### config.mk
export PLATFORM = asap7
export DESIGN_NAME = key_reader
export DESIGN_NICKNAME = d
export VERILOG_FILES = /design/src/rtl/key_reader.sv
export SDC_FILE = /design/constraint.sdc
export NUM_CORES = 1
export LEC_CHECK = 0
export ABC_AREA = 0
export BUFFER_PORTS_ARGS = -buffer_cell BUFx2_ASAP7_75t_R
export CAP_MARGIN = 20
export CORE_ASPECT_RATIO = 2
export CORE_UTILIZATION = 50
export CORNER = TC
export CTS_CLUSTER_DIAMETER = 40
export DETAILED_ROUTE_END_ITERATION = 16
export HOLD_SLACK_MARGIN = 6.0
export PLACE_DENSITY = 0.79
export SYNTH_ARGS = -nofsm -noshare
export SYNTH_HDL_FRONTEND = slang
export SYNTH_SLANG_ARGS = --single-unit
### constraint.sdc
# times in ps, capacitances in fF
create_clock -name clk -period 610 [get_ports clk]
set_input_delay 30.5 -clock clk [delete_from_list [all_inputs] [get_ports clk]]
set_output_delay 30.5 -clock clk [all_outputs]
set_load 2 [all_outputs]
### src/rtl/key_reader.sv
// key_reader: challenge/response sequencer for a serial key device.
// Optional comparator enabled by defining KEY_READER_CMP_EN.
module key_reader #(
  parameter int NBITS = 16,
  parameter int STROBE_CYC = 2,
  parameter logic [NBITS-1:0] EXPECT = NBITS'(16'hA5C3)
) (
  input  logic             clk,
  input  logic             rst_n,
  input  logic             start,
  input  logic [15:0]      chal,
  input  logic             sdrd,
  output logic             sser_n,
  output logic             ba13,
  output logic             ba12,
  output logic [3:0]       ba_nib,
  output logic             br_w,
  output logic             busy,
  output logic             done,
  output logic [NBITS-1:0] resp,
  output logic             match
);

  localparam int NSTEP = NBITS + 4;
  localparam int SW = $clog2(NSTEP + 1);
  localparam int CW = $clog2(STROBE_CYC + 1);

  typedef enum logic [2:0] {
    IDLE, SETUP, STROBE, HOLD, FINISH
  } state_t;

  state_t state, state_n;
  logic [SW-1:0] step;
  logic [CW-1:0] cnt;
  logic [15:0] chal_q;
  logic [NBITS-1:0] resp_q;
  logic load_step, strobe_last, step_last;

  assign load_step = step < SW'(4);
  assign strobe_last = cnt == CW'(STROBE_CYC - 1);
  assign step_last = step == SW'(NSTEP - 1);

  // State register; reset aborts any sequence in flight.
  always_ff @(posedge clk or negedge rst_n) begin
    if (!rst_n) state <= IDLE;
    else state <= state_n;
  end

  // Next-state sequencing through SETUP/STROBE/HOLD per step.
  always_comb begin
    state_n = state;
    unique case (state)
      IDLE:   if (start) state_n = SETUP;
      SETUP:  state_n = STROBE;
      STROBE: if (strobe_last) state_n = HOLD;
      HOLD:   state_n = step_last ? FINISH : SETUP;
      FINISH: state_n = IDLE;
      default: state_n = IDLE;
    endcase
  end

  // Step/strobe counters, challenge capture and response shifter.
  always_ff @(posedge clk or negedge rst_n) begin
    if (!rst_n) begin
      step   <= '0;
      cnt    <= '0;
      chal_q <= '0;
      resp_q <= '0;
    end else begin
      unique case (state)
        IDLE: if (start) begin
          chal_q <= chal;
          step   <= '0;
          cnt    <= '0;
          resp_q <= '0;
        end
        SETUP: cnt <= '0;
        STROBE: begin
          cnt <= cnt + CW'(1);
          if (strobe_last && !load_step)
            resp_q <= {resp_q[NBITS-2:0], sdrd};
        end
        HOLD: step <= step + SW'(1);
        default: ;
      endcase
    end
  end

`ifdef KEY_READER_CMP_EN
  logic match_q;

  // Compare once the last bit is in; held until the next start.
  always_ff @(posedge clk or negedge rst_n) begin
    if (!rst_n) match_q <= 1'b0;
    else if (state == IDLE && start) match_q <= 1'b0;
    else if (state == HOLD && step_last)
      match_q <= resp_q == EXPECT;
  end

  assign match = match_q;
`else
  logic unused_expect;
  assign unused_expect = ^EXPECT;
  assign match = 1'b0;
`endif

  // Bus drive: key is addressed only while a step is active.
  always_comb begin
    sser_n = 1'b1;
    ba13   = 1'b1;
    ba12   = 1'b0;
    ba_nib = 4'h0;
    br_w   = 1'b1;
    unique case (state)
      SETUP, STROBE, HOLD: begin
        ba13 = 1'b0;
        ba12 = 1'b1;
        if (load_step)
          ba_nib = chal_q[{step[1:0], 2'b00} +: 4];
        sser_n = state != STROBE;
      end
      default: ;
    endcase
  end

  assign busy = state != IDLE;
  assign done = state == FINISH;
  assign resp = resp_q;

endmodule

==> results.md, run 1 <==
* Required @ worst endpoint at 646 ps
* N_diodes at 0
* Hold_buf cts at 17
* Mapped Avg Cell Area at between 0.1 and 0.15 um2
* Worst hold margin at about 9.5 ps
* Non-filler cells, final at between 300 and 400
* Syn Std Cell Area at ~32 um2
* Clock tree buffer depth at 2
* Starting Density at 0.513
* Die width at about 7.6 um
* Status: finished clean
* Vias in the first global route at approximately 2,100
* Mapped Cells at 222
* Clock Root Buffer: BUFx4
* Sequential area share after synthesis at 0.500
* Syn. warnings at 1
* Complex-gate fraction of the synthesized area at 0.208
* Post-synthesis register bit count at between 40 and 50
* # rows at between 40 and 50
* Critical path arrival at between 300 and 400 ps
* Slew headroom at 0.384
* GRT Total Usage at 0.0701
* IO Count at 47
* Top cell type's share of synthesized area at 0.500
* Final ANT Viol Nets at 0
* Crit path cell chain: NAND2x2 > AOI221x1 > NOR2x2 > OAI21x1
* Clk slew on worst S/H paths at between 20 and 25 ps
* Share of flip-flops with an asynchronous set or reset at 1.00
* Number of max-cap violations at 0
* Sw Share at 0.428
* Minimum clock period at roughly 360 ps
* Crit share post-route at 0.590
* Initial DRC count at 54
* Gpl congestion at ~0.50
* Filler cells at 334
* Setup TNS at 0 ps
* CTS buffer count at 5
* Clk sinks at 42
* Largest net degree at the start of global routing at 43
* Total Wirelength at between 500 and 600 um
* Family with the most delay on the worst path: compound AO/OA/AOI/OAI gates
* Drc violations at 0
* Least-Margin Pin Slew at 197 ps
* Worst-Skew Late Latency at about 57 ps
* Port Buffer Count at 44
* Final Hold Fails at 0
* CP max stage cell: DFFASRHQNx1
* Min-Delay Path Class: primary input to register
* Drt pass-1 iters at 4
* Pins Over Slew Limit at 0
* CP Launch Type: register
* Post-layout nets at between 300 and 400
* Crit-path max cell delay at approximately 110 ps
* DP HPWL at approximately 420 um
* Psw at approximately 0.15 mW
* Internal Power at between 0.2 and 0.25 mW
* Area share of xor/xnor cells in the synthesized design at 0.00503
* CTS tree: done
* Fmax at roughly 2800 MHz
* Buf/Inv on CP at 0
* Crit. End Element: register
* Critical path fanouts, max at 18
* Seq pwr share at 0.372
* Peak supply drop at 4.57 mV
* Final setup fails at 0
* RSZ-0062 raised after global routing: false
* Count of cell types in the netlist at 25
* Power density over the cells at 8910 mW/mm2
* Synth area leaders: DFFASRHQNx1, OAI21x1, AO21x1, NOR2x1, OR4x1
* Leakage Power at roughly 26 nW
* Global-route wire length before repair at 921 um
* Critical path class: register to register
* Clock group share of total power at 0.125
* Area delta synth->final at 25.1%
* Post-synthesis adder-cell area fraction at 0
* Core area at approximately 62 um2
* Largest family of logic cells by synthesized area: compound AO/OA/AOI/OAI gates
* Proportion of layout cells with a drive suffix above 1 at 0.301
* Synth Flop Type: DFFASRHQNx1
* CTS resizes at 0
* Die area at 102 um2
* Die height at between 10 and 15 um
* CTS HTree Levels at 2
* Simple-Gate Fraction of Synth Area at 0.194
* Post-CTS Setup Inserts at 0
* WL per Instance at 1.38 um
* GRT overflow at 0
* Combinational group share of total power at 0.504
* Via count at 2,179
* Clock skew at 3.81 ps
* Synth area leader: DFFASRHQNx1
* Dpl cells at roughly 370
* Vias/cell at between 5 and 6
layout by cell type (no fill, tap or decap):
cell	n
OA211x2	8
AOI21x1	1
BUFx2	62
BUFx4	5
OR4x1	16
NAND2x1	12
OAI21x1	22
AND3x1	5
BUFx8	1
AND4x1	1
TIELOx1	1
NAND2x2	1
TIEHIx1	43
NOR2x2	2
XOR2x2	1
AOI221x1	1
OR3x1	3
DFFASRHQNx1	42
AO21x1	24
AND2x2	4
BUFx3	1
OR2x2	3
NOR2x1	19
OA21x2	7
INVx1	31
layer usage:
metal  vias up  routed length (um)  track usage
M1         874                   -            -
M6           0                   0            0
M3         125                 300        0.155
M7           -                   0            0
M5           0                  22       0.0284
M4          21                  65       0.0362
M2        1159                 162        0.122
synthesized netlist by cell type (all sizes together), types with 4 or more instances:
library cell  number
DFFASRHQN         42
INV               31
AO21              24
OAI21             22
NOR2              21
BUF               17
OR4               16
NAND2             13
OA211              8
OA21               7
AND3               5
AND2               4
worst min-delay path, stage by stage:
cell	delay, ps
BUFx2	15
BUFx2	17
AO21x1	19
power groups by stage:
stage | clock network [mW] | registers (mW) | logic [mW]
finish | 0.0443 | 0.132 | 0.179
global route | 0.0473 | 0.134 | 0.188
global placement | 0 | 0.134 | 0.175
floorplan | 0 | 0.120 | 0.174
CTS | 0.0453 | 0.132 | 0.179
detailed placement | 0 | 0.134 | 0.177
layout make-up:
cell class,instances,area (um2),share of cell area
flip-flops and latches,42,15.9,0.399
well taps,82,2.39,0.0600
repair buffers,63,4.61,0.116
multi-input cells,130,13.0,0.326
tie cells,44,1.92,0.0483
inverters,31,1.36,0.0340
clock buffers,6,0.685,0.0172
flip-flops by register name (all words and copies together) (netlist names):
register  cells
chal_q       16
resp         16
step          5
state         3
cnt           2
final timing paths:
check	startpoint	to	slack [ps]	cells past startpoint
worst max-delay path	state[2]	resp[14]	250	4
worst min-delay path	chal[9]	chal_q[9]	10	3
worst max register to register	state[2]	resp[14]	250	4
worst min register to register	resp[15]	resp[15]	57	1
max in group asynchronous	rst_n	resp[15]	546	2
min in group asynchronous	rst_n	resp[9]	14	2
cells by family after synthesis:
family                    after synthesis
AOI/OAI and AO/OA                      63
DFF                                    42
other                                   2
buffers and inverters                  48
xor gates and xnor gates                1
and+or+nand+nor                        66
per-stage QoR:
step	total power, mW	util	instance area [um2]	setup slack (ps)
finish	0.355	0.641	39.9	250
CTS	0.357	0.640	39.8	254
global route	0.370	0.641	39.9	239
detailed placement	0.311	0.609	37.9	256
floorplan	0.294	-	33.7	344
global placement	0.309	0.609	37.9	262
(Power assumes the default switching activity.)
==> inputs of run 2 (changes only) <==
==> constraint.sdc (replaced) <==
# times in ps, capacitances in fF
create_clock -name clk -period 350 [get_ports clk]
set_input_delay 17.5 -clock clk [delete_from_list [all_inputs] [get_ports clk]]
set_output_delay 17.5 -clock clk [all_outputs]
set_load 2 [all_outputs]
==> run 2 against run 1 <==
Compared with the run above:
- clock skew down 0.25 ps
- largest cell class unchanged
- non-clock buffer count up 21
- critical path type unchanged
- sequential share of layout area down 1.8 points
==> results.md, run 2 (synthesis results as in run 1) <==
* Die width at 7.65 um (unchanged)
* Initial DRC count at 69 (was 54)
* Min-Delay Path Class: primary input to asynchronous set/reset pin (was primary input to register)
* Clock Root Buffer: BUFx4 (unchanged)
* Gpl congestion at 0.515 (was 0.500)
* CTS tree: done (unchanged)
* Fin worst setup slack at 35.3 ps (was 250 ps)
* Total Wirelength at 602 um (was 551 um)
* DP HPWL at 439 um (was 416 um)
* Peak supply drop at 7.38 mV (was 4.57 mV)
* Leakage Power at 28.0 nW (was 25.9 nW)
* Dpl ws at 36.7 ps (was 256 ps)
* Port Buffer Count at 44 (unchanged)
* Final setup fails at 0 (unchanged)
* GRT Total Usage at 0.0773 (was 0.0701)
* Worst R2R Start: state[1] (was state[2])
* Clock skew at 3.55 ps (was 3.81 ps)
* N_diodes at 0 (unchanged)
* Die height at 13.3 um (unchanged)
* Vias in the first global route at 2,361 (was 2,105)
* Crit-path max cell delay at 100 ps (was 106 ps)
* Worst-Skew Late Latency at 56 ps (was 57 ps)
* Vias/cell at 5.41 (was 5.47)
* Filler cells at 332 (was 334)
* Dpl cells at 378 (was 374)
* Drc violations at 0 (unchanged)
* GRT overflow at 0 (unchanged)
* Area delta synth->final at 31.0% (was 25.1%)
* CTS buffer count at 5 (unchanged)
* Proportion of layout cells with a drive suffix above 1 at 0.348 (was 0.301)
* GR Util M3 at 0.182 (was 0.155)
* Critical Path Start: state[1] (was state[2])
* Clock tree buffer depth at 2 (unchanged)
* Commonest non-fill, non-tap cells in the layout: BUFx2, TIEHIx1, DFFASRHQNx1 (unchanged)
* Largest net degree at the start of global routing at 43 (unchanged)
* Starting Density at 0.513 (unchanged)
* CP max stage cell: DFFASRHQNx1 (unchanged)
* Clk slew on worst S/H paths at 23 ps (was 22 ps)
* Required @ worst endpoint at 388 ps (was 646 ps)
* Multi-input logic area at 13.0 um2 (unchanged)
* Post-CTS Setup Inserts at 0 (unchanged)
* # rows at 41 (unchanged)
* WL per Instance at 1.43 um (was 1.38 um)
* Crit. End Element: register (unchanged)
* Status: finished clean (unchanged)
* Setup slack, reg-to-reg at 35 ps (was 250 ps)
* Via count at 2,276 (was 2,179)
* Pins Over Slew Limit at 0 (unchanged)
* Non-filler cells, final at 421 (was 398)
* Critical path fanouts, max at 17 (was 18)
* Clk sinks at 42 (unchanged)
* Critical path arrival at 353 ps (was 396 ps)
* Setup TNS at 0 ps (unchanged)
* Minimum clock period at 315 ps (was 360 ps)
* Power density over the cells at 15,600 mW/mm2 (was 8910 mW/mm2)
* Critical path class: register to register (unchanged)
* Final Hold Fails at 0 (unchanged)
* IO Count at 47 (unchanged)
* Slew headroom at 0.427 (was 0.384)
* GRT busiest layer: M3 (unchanged)
* Least-Margin Pin Slew at 183 ps (was 197 ps)
* Die area at 102 um2 (unchanged)
* Post-layout nets at 358 (was 337)
* RSZ-0062 raised after global routing: false (unchanged)
* Global-route wire length before repair at 1030 um (was 921 um)
* Fmax at 3180 MHz (was 2780 MHz)
* R2R cell count at 4 (unchanged)
* Crit path cell chain: INVx1 > AO21x1 > NOR2x2 > OAI21x1 (was NAND2x2 > AOI221x1 > NOR2x2 > OAI21x1)
* Crit share post-route at 0.899 (was 0.590)
* FF/Latch Area at 15.9 um2 (unchanged)
* CTS HTree Levels at 2 (unchanged)
* CP Launch Type: register (unchanged)
* Most common cell after layout, fill and taps aside: BUFx2 (unchanged)
* Final ANT Viol Nets at 0 (unchanged)
* GRT M2 Usage at 0.130 (was 0.122)
* Number of max-cap violations at 0 (unchanged)
* Core area at 62.2 um2 (unchanged)
* M4 usage at 0.0333 (was 0.0362)
* Drt pass-1 iters at 4 (unchanged)
* RR Endpoint: resp[1] (was resp[14])
## run 2: cell types whose count changed in the layout (fill, tap and decap cells not counted), sizes merged
cell | before | now
BUF | 69 | 92
## run 2: area by class of cell
cell class / count / share of cell area
Clock buffer: 8 / 0.0231
Inverter: 31 / 0.0325
Multi-Input combinational cell: 130 / 0.311
Sequential cell: 42 / 0.381
Tap cell: 82 / 0.0573
Tie cell: 44 / 0.0461
Timing Repair Buffer: 84 / 0.148
## run 2: timing repair
item / 4_1_cts / 5_1_grt
endpoints found under the hold margin: 59 / 1
resized for setup: 0 / 0
hold buffers: 34 / 1
## run 2: worst max path at each step
stage | end | slack (ps) | cells past startpoint
2_1_floorplan | resp[12] | 84 | 6
3_3_place_gp | resp[15] | 44 | 4
3_5_place_dp | resp[1] | 37 | 4
4_1_cts | resp[1] | 36 | 4
5_1_grt | resp[3] | 21 | 4
6_report | resp[1] | 35 | 4
## run 2: worst max-delay path: cells and delay by family (launching register included)
kind	cells	cell delay [ps]
flip-flops	1	100
AO/OA/AOI/OAI	2	95
AND/OR/NAND/NOR	1	69
buffers and inverters	1	29
## run 2: per-layer routing
metal	vias up	routed length [um]
M1	918	-
M2	1217	176
M3	115	341
M4	26	61
M5	0	23
M6	0	0
M7	-	0
## run 2: through the flow
step                       util  instance area (um2)  hold WS [ps]  total power [mW]
after floorplan               -                 33.7         -3.66             0.513
final                     0.671                 41.7          6.03             0.651
after CTS                 0.670                 41.7          6.39             0.650
after detailed placement  0.615                 38.2          42.4             0.550
after global placement    0.615                 38.2          42.1             0.545
after global routing      0.671                 41.7          9.66             0.676
## run 2: power breakdown
group	internal (mW)	total (mW)	switching, mW
combinational	0.153	0.329	0.176
clock	0.0501	0.0946	0.0445
sequential	0.173	0.227	0.0535
==> inputs of run 3 (changes only) <==
--- a/config.mk
+++ b/config.mk
@@ -9,12 +9,12 @@
 export BUFFER_PORTS_ARGS = -buffer_cell BUFx2_ASAP7_75t_R
 export CAP_MARGIN = 20
 export CORE_ASPECT_RATIO = 2
-export CORE_UTILIZATION = 50
+export CORE_UTILIZATION = 30
 export CORNER = TC
 export CTS_CLUSTER_DIAMETER = 40
 export DETAILED_ROUTE_END_ITERATION = 16
 export HOLD_SLACK_MARGIN = 6.0
-export PLACE_DENSITY = 0.79
+export PLACE_DENSITY = 0.55
 export SYNTH_ARGS = -nofsm -noshare
 export SYNTH_HDL_FRONTEND = slang
 export SYNTH_SLANG_ARGS = --single-unit
==> run 3 against run 2 <==
Compared with the run above:
- clock skew is 0.18 ps lower
- die area up 52%
- critical path depth rose by 1
- first-iteration DRC count shrank 64%
- hold slack improved by 3.0 ps
- combinational power is essentially flat
- sequential power hardly changed
==> results.md, run 3 (synthesis results as in run 1) <==
* Die width at 9.29 um (was 7.65 um)
* Global-route wire length before repair at 1050 um (was 1030 um)
* Vias/cell at 5.09 (was 5.41)
* Internal Power at 0.362 mW (was 0.376 mW)
* Clock skew at 3.37 ps (was 3.55 ps)
* Largest net degree at the start of global routing at 43 (unchanged)
* Worst-Skew Late Latency at 56 ps (about the same)
* Clk slew on worst S/H paths at 23 ps (about the same)
* Die area at 154 um2 (was 102 um2)
* Drt pass-1 iters at 4 (unchanged)
* Worst R2R Start: state[0] (was state[1])
* Peak supply drop at 2.94 mV (was 7.38 mV)
* Required @ worst endpoint at 333 ps (was 388 ps)
* Placed cell areas at 38.9 um2 (was 38.2 um2)
* R2R cell count at 4 (unchanged)
* CTS buffer count at 5 (unchanged)
* Via count at 2,257 (was 2,276)
* CP Launch Type: register (unchanged)
* GRT Total Usage at 0.0523 (was 0.0773)
* M4 usage at 0.0232 (was 0.0333)
* Number of max-cap violations at 0 (unchanged)
* N_diodes at 0 (unchanged)
* DP HPWL at 440 um (was 439 um)
* # rows at 53 (was 41)
* GRT M2 Usage at 0.0956 (was 0.130)
* Slew headroom at 0.423 (was 0.427)
* Critical path fanouts, max at 14 (was 17)
* Proportion of layout cells with a drive suffix above 1 at 0.344 (was 0.348)
* Post-layout nets at 358 (unchanged)
* RR Endpoint: resp[15] (was resp[1])
* Minimum clock period at 321 ps (was 315 ps)
* Fmax at 3120 MHz (was 3180 MHz)
* Psw at 0.270 mW (was 0.275 mW)
* Dpl cells at 402 (was 378)
* Critical path class: register to output pin (was register to register)
* Clk sinks at 42 (unchanged)
* Starting Density at 0.308 (was 0.513)
* Core area at 104 um2 (was 62.2 um2)
* RSZ-0062 raised after global routing: false (unchanged)
* Most common cell after layout, fill and taps aside: BUFx2 (unchanged)
* Power density over the cells at 15,000 mW/mm2 (was 15,600 mW/mm2)
* Seq pwr share at 0.356 (was 0.349)
* Setup TNS at 0 ps (unchanged)
* GRT busiest layer: M3 (unchanged)
* Final Hold Fails at 0 (unchanged)
* Leakage Power at 27.6 nW (was 28.0 nW)
* CTS tree: done (unchanged)
* Combinational group share of total power at 0.520 (was 0.506)
* Crit share post-route at 0.917 (was 0.899)
* Sw Share at 0.427 (was 0.422)
* WL per Instance at 1.38 um (was 1.43 um)
* Gpl congestion at 0.510 (was 0.515)
* Status: finished clean (unchanged)
* CTS HTree Levels at 2 (unchanged)
* Critical path arrival at 303 ps (was 353 ps)
* Port Buffer Count at 44 (unchanged)
* Post-CTS Setup Inserts at 0 (unchanged)
* IO Count at 47 (unchanged)
* Final setup fails at 0 (unchanged)
* Commonest non-fill, non-tap cells in the layout: BUFx2, TIEHIx1, DFFASRHQNx1 (unchanged)
* Min-Delay Path Class: primary input to asynchronous set/reset pin (unchanged)
* Setup slack, reg-to-reg at 41 ps (was 35 ps)
* Die height at 16.6 um (was 13.3 um)
* Clock tree buffer depth at 2 (unchanged)
* Initial DRC count at 25 (was 69)
* Total Wirelength at 613 um (was 602 um)
* Crit. End Element: output pin (was register)
* Pins Over Slew Limit at 0 (unchanged)
* Area delta synth->final at 32.3% (was 31.0%)
* Final ANT Viol Nets at 0 (unchanged)
* Clock group share of total power at 0.124 (was 0.145)
* Drc violations at 0 (unchanged)
* GRT overflow at 0 (unchanged)
* Non-filler cells, final at 443 (was 421)
* Post-layout instance area at 42.2 um2 (was 41.7 um2)
* Vias in the first global route at 2,357 (was 2,361)
* Clock Root Buffer: BUFx4 (unchanged)
* GR Util M3 at 0.116 (was 0.182)
* Least-Margin Pin Slew at 185 ps (was 183 ps)
## run 3: per-layer routing
metal  wire (um)  share of wire  vias to the layer above
M1             -              -                      916
M2           203           0.33                     1235
M3           340           0.55                       83
M4            48          0.078                       23
M5            20          0.033                        0
M6             0              0                        0
M7             0              0                        -
## run 3: worst max path at each step
stage | endpoint | slack [ps] | cells after the start | from
global route | ba_nib[2] | 17 | 5 | step[1]
finish | ba_nib[2] | 29 | 5 | step[1]
CTS | ba_nib[3] | 27 | 5 | step[1]
floorplan | resp[12] | 84 | 6 | state[1]
global placement | resp[14] | 43 | 4 | state[0]
detailed placement | resp[15] | 40 | 4 | state[0]
## run 3: area by class of cell
type,instances,area [um2]
Fill cell,560,61.4
Sequential cell,42,15.9
Multi-Input combinational cell,130,13.0
Timing Repair Buffer,84,6.20
Tap cell,106,3.09
Tie cell,44,1.92
Inverter,31,1.36
Clock buffer,6,0.685
## run 3: power groups by stage
stage,sequential [mW],combinational [mW],clock [mW]
floorplan,0.209,0.304,0
global placement,0.228,0.322,0
detailed placement,0.229,0.323,0
CTS,0.225,0.331,0.0800
global route,0.229,0.351,0.0837
finish,0.225,0.328,0.0780
## run 3: timing repair
item | 4_1_cts | 5_1_grt
resized for setup | 0 | 0
endpoints found under the hold margin | 59 | 0
hold buffers | 35 | 0
## run 3: critical path, stage by stage (launching register included)
cell and delay [ps]:
DFFASRHQNx1 112, BUFx3 43, NAND2x1 10, OA211x2 35, OA21x2 25, BUFx2 22
## run 3: per-stage QoR
stage	hold slack, ps	setup slack (ps)	util	power [mW]
after floorplan	-3.66	84.1	-	0.513
after global placement	42.1	43.5	0.376	0.550
after detailed placement	42.2	39.8	0.376	0.552
after CTS	11.2	26.9	0.407	0.637
after global routing	10.9	16.9	0.407	0.663
final	8.98	29.0	0.407	0.631
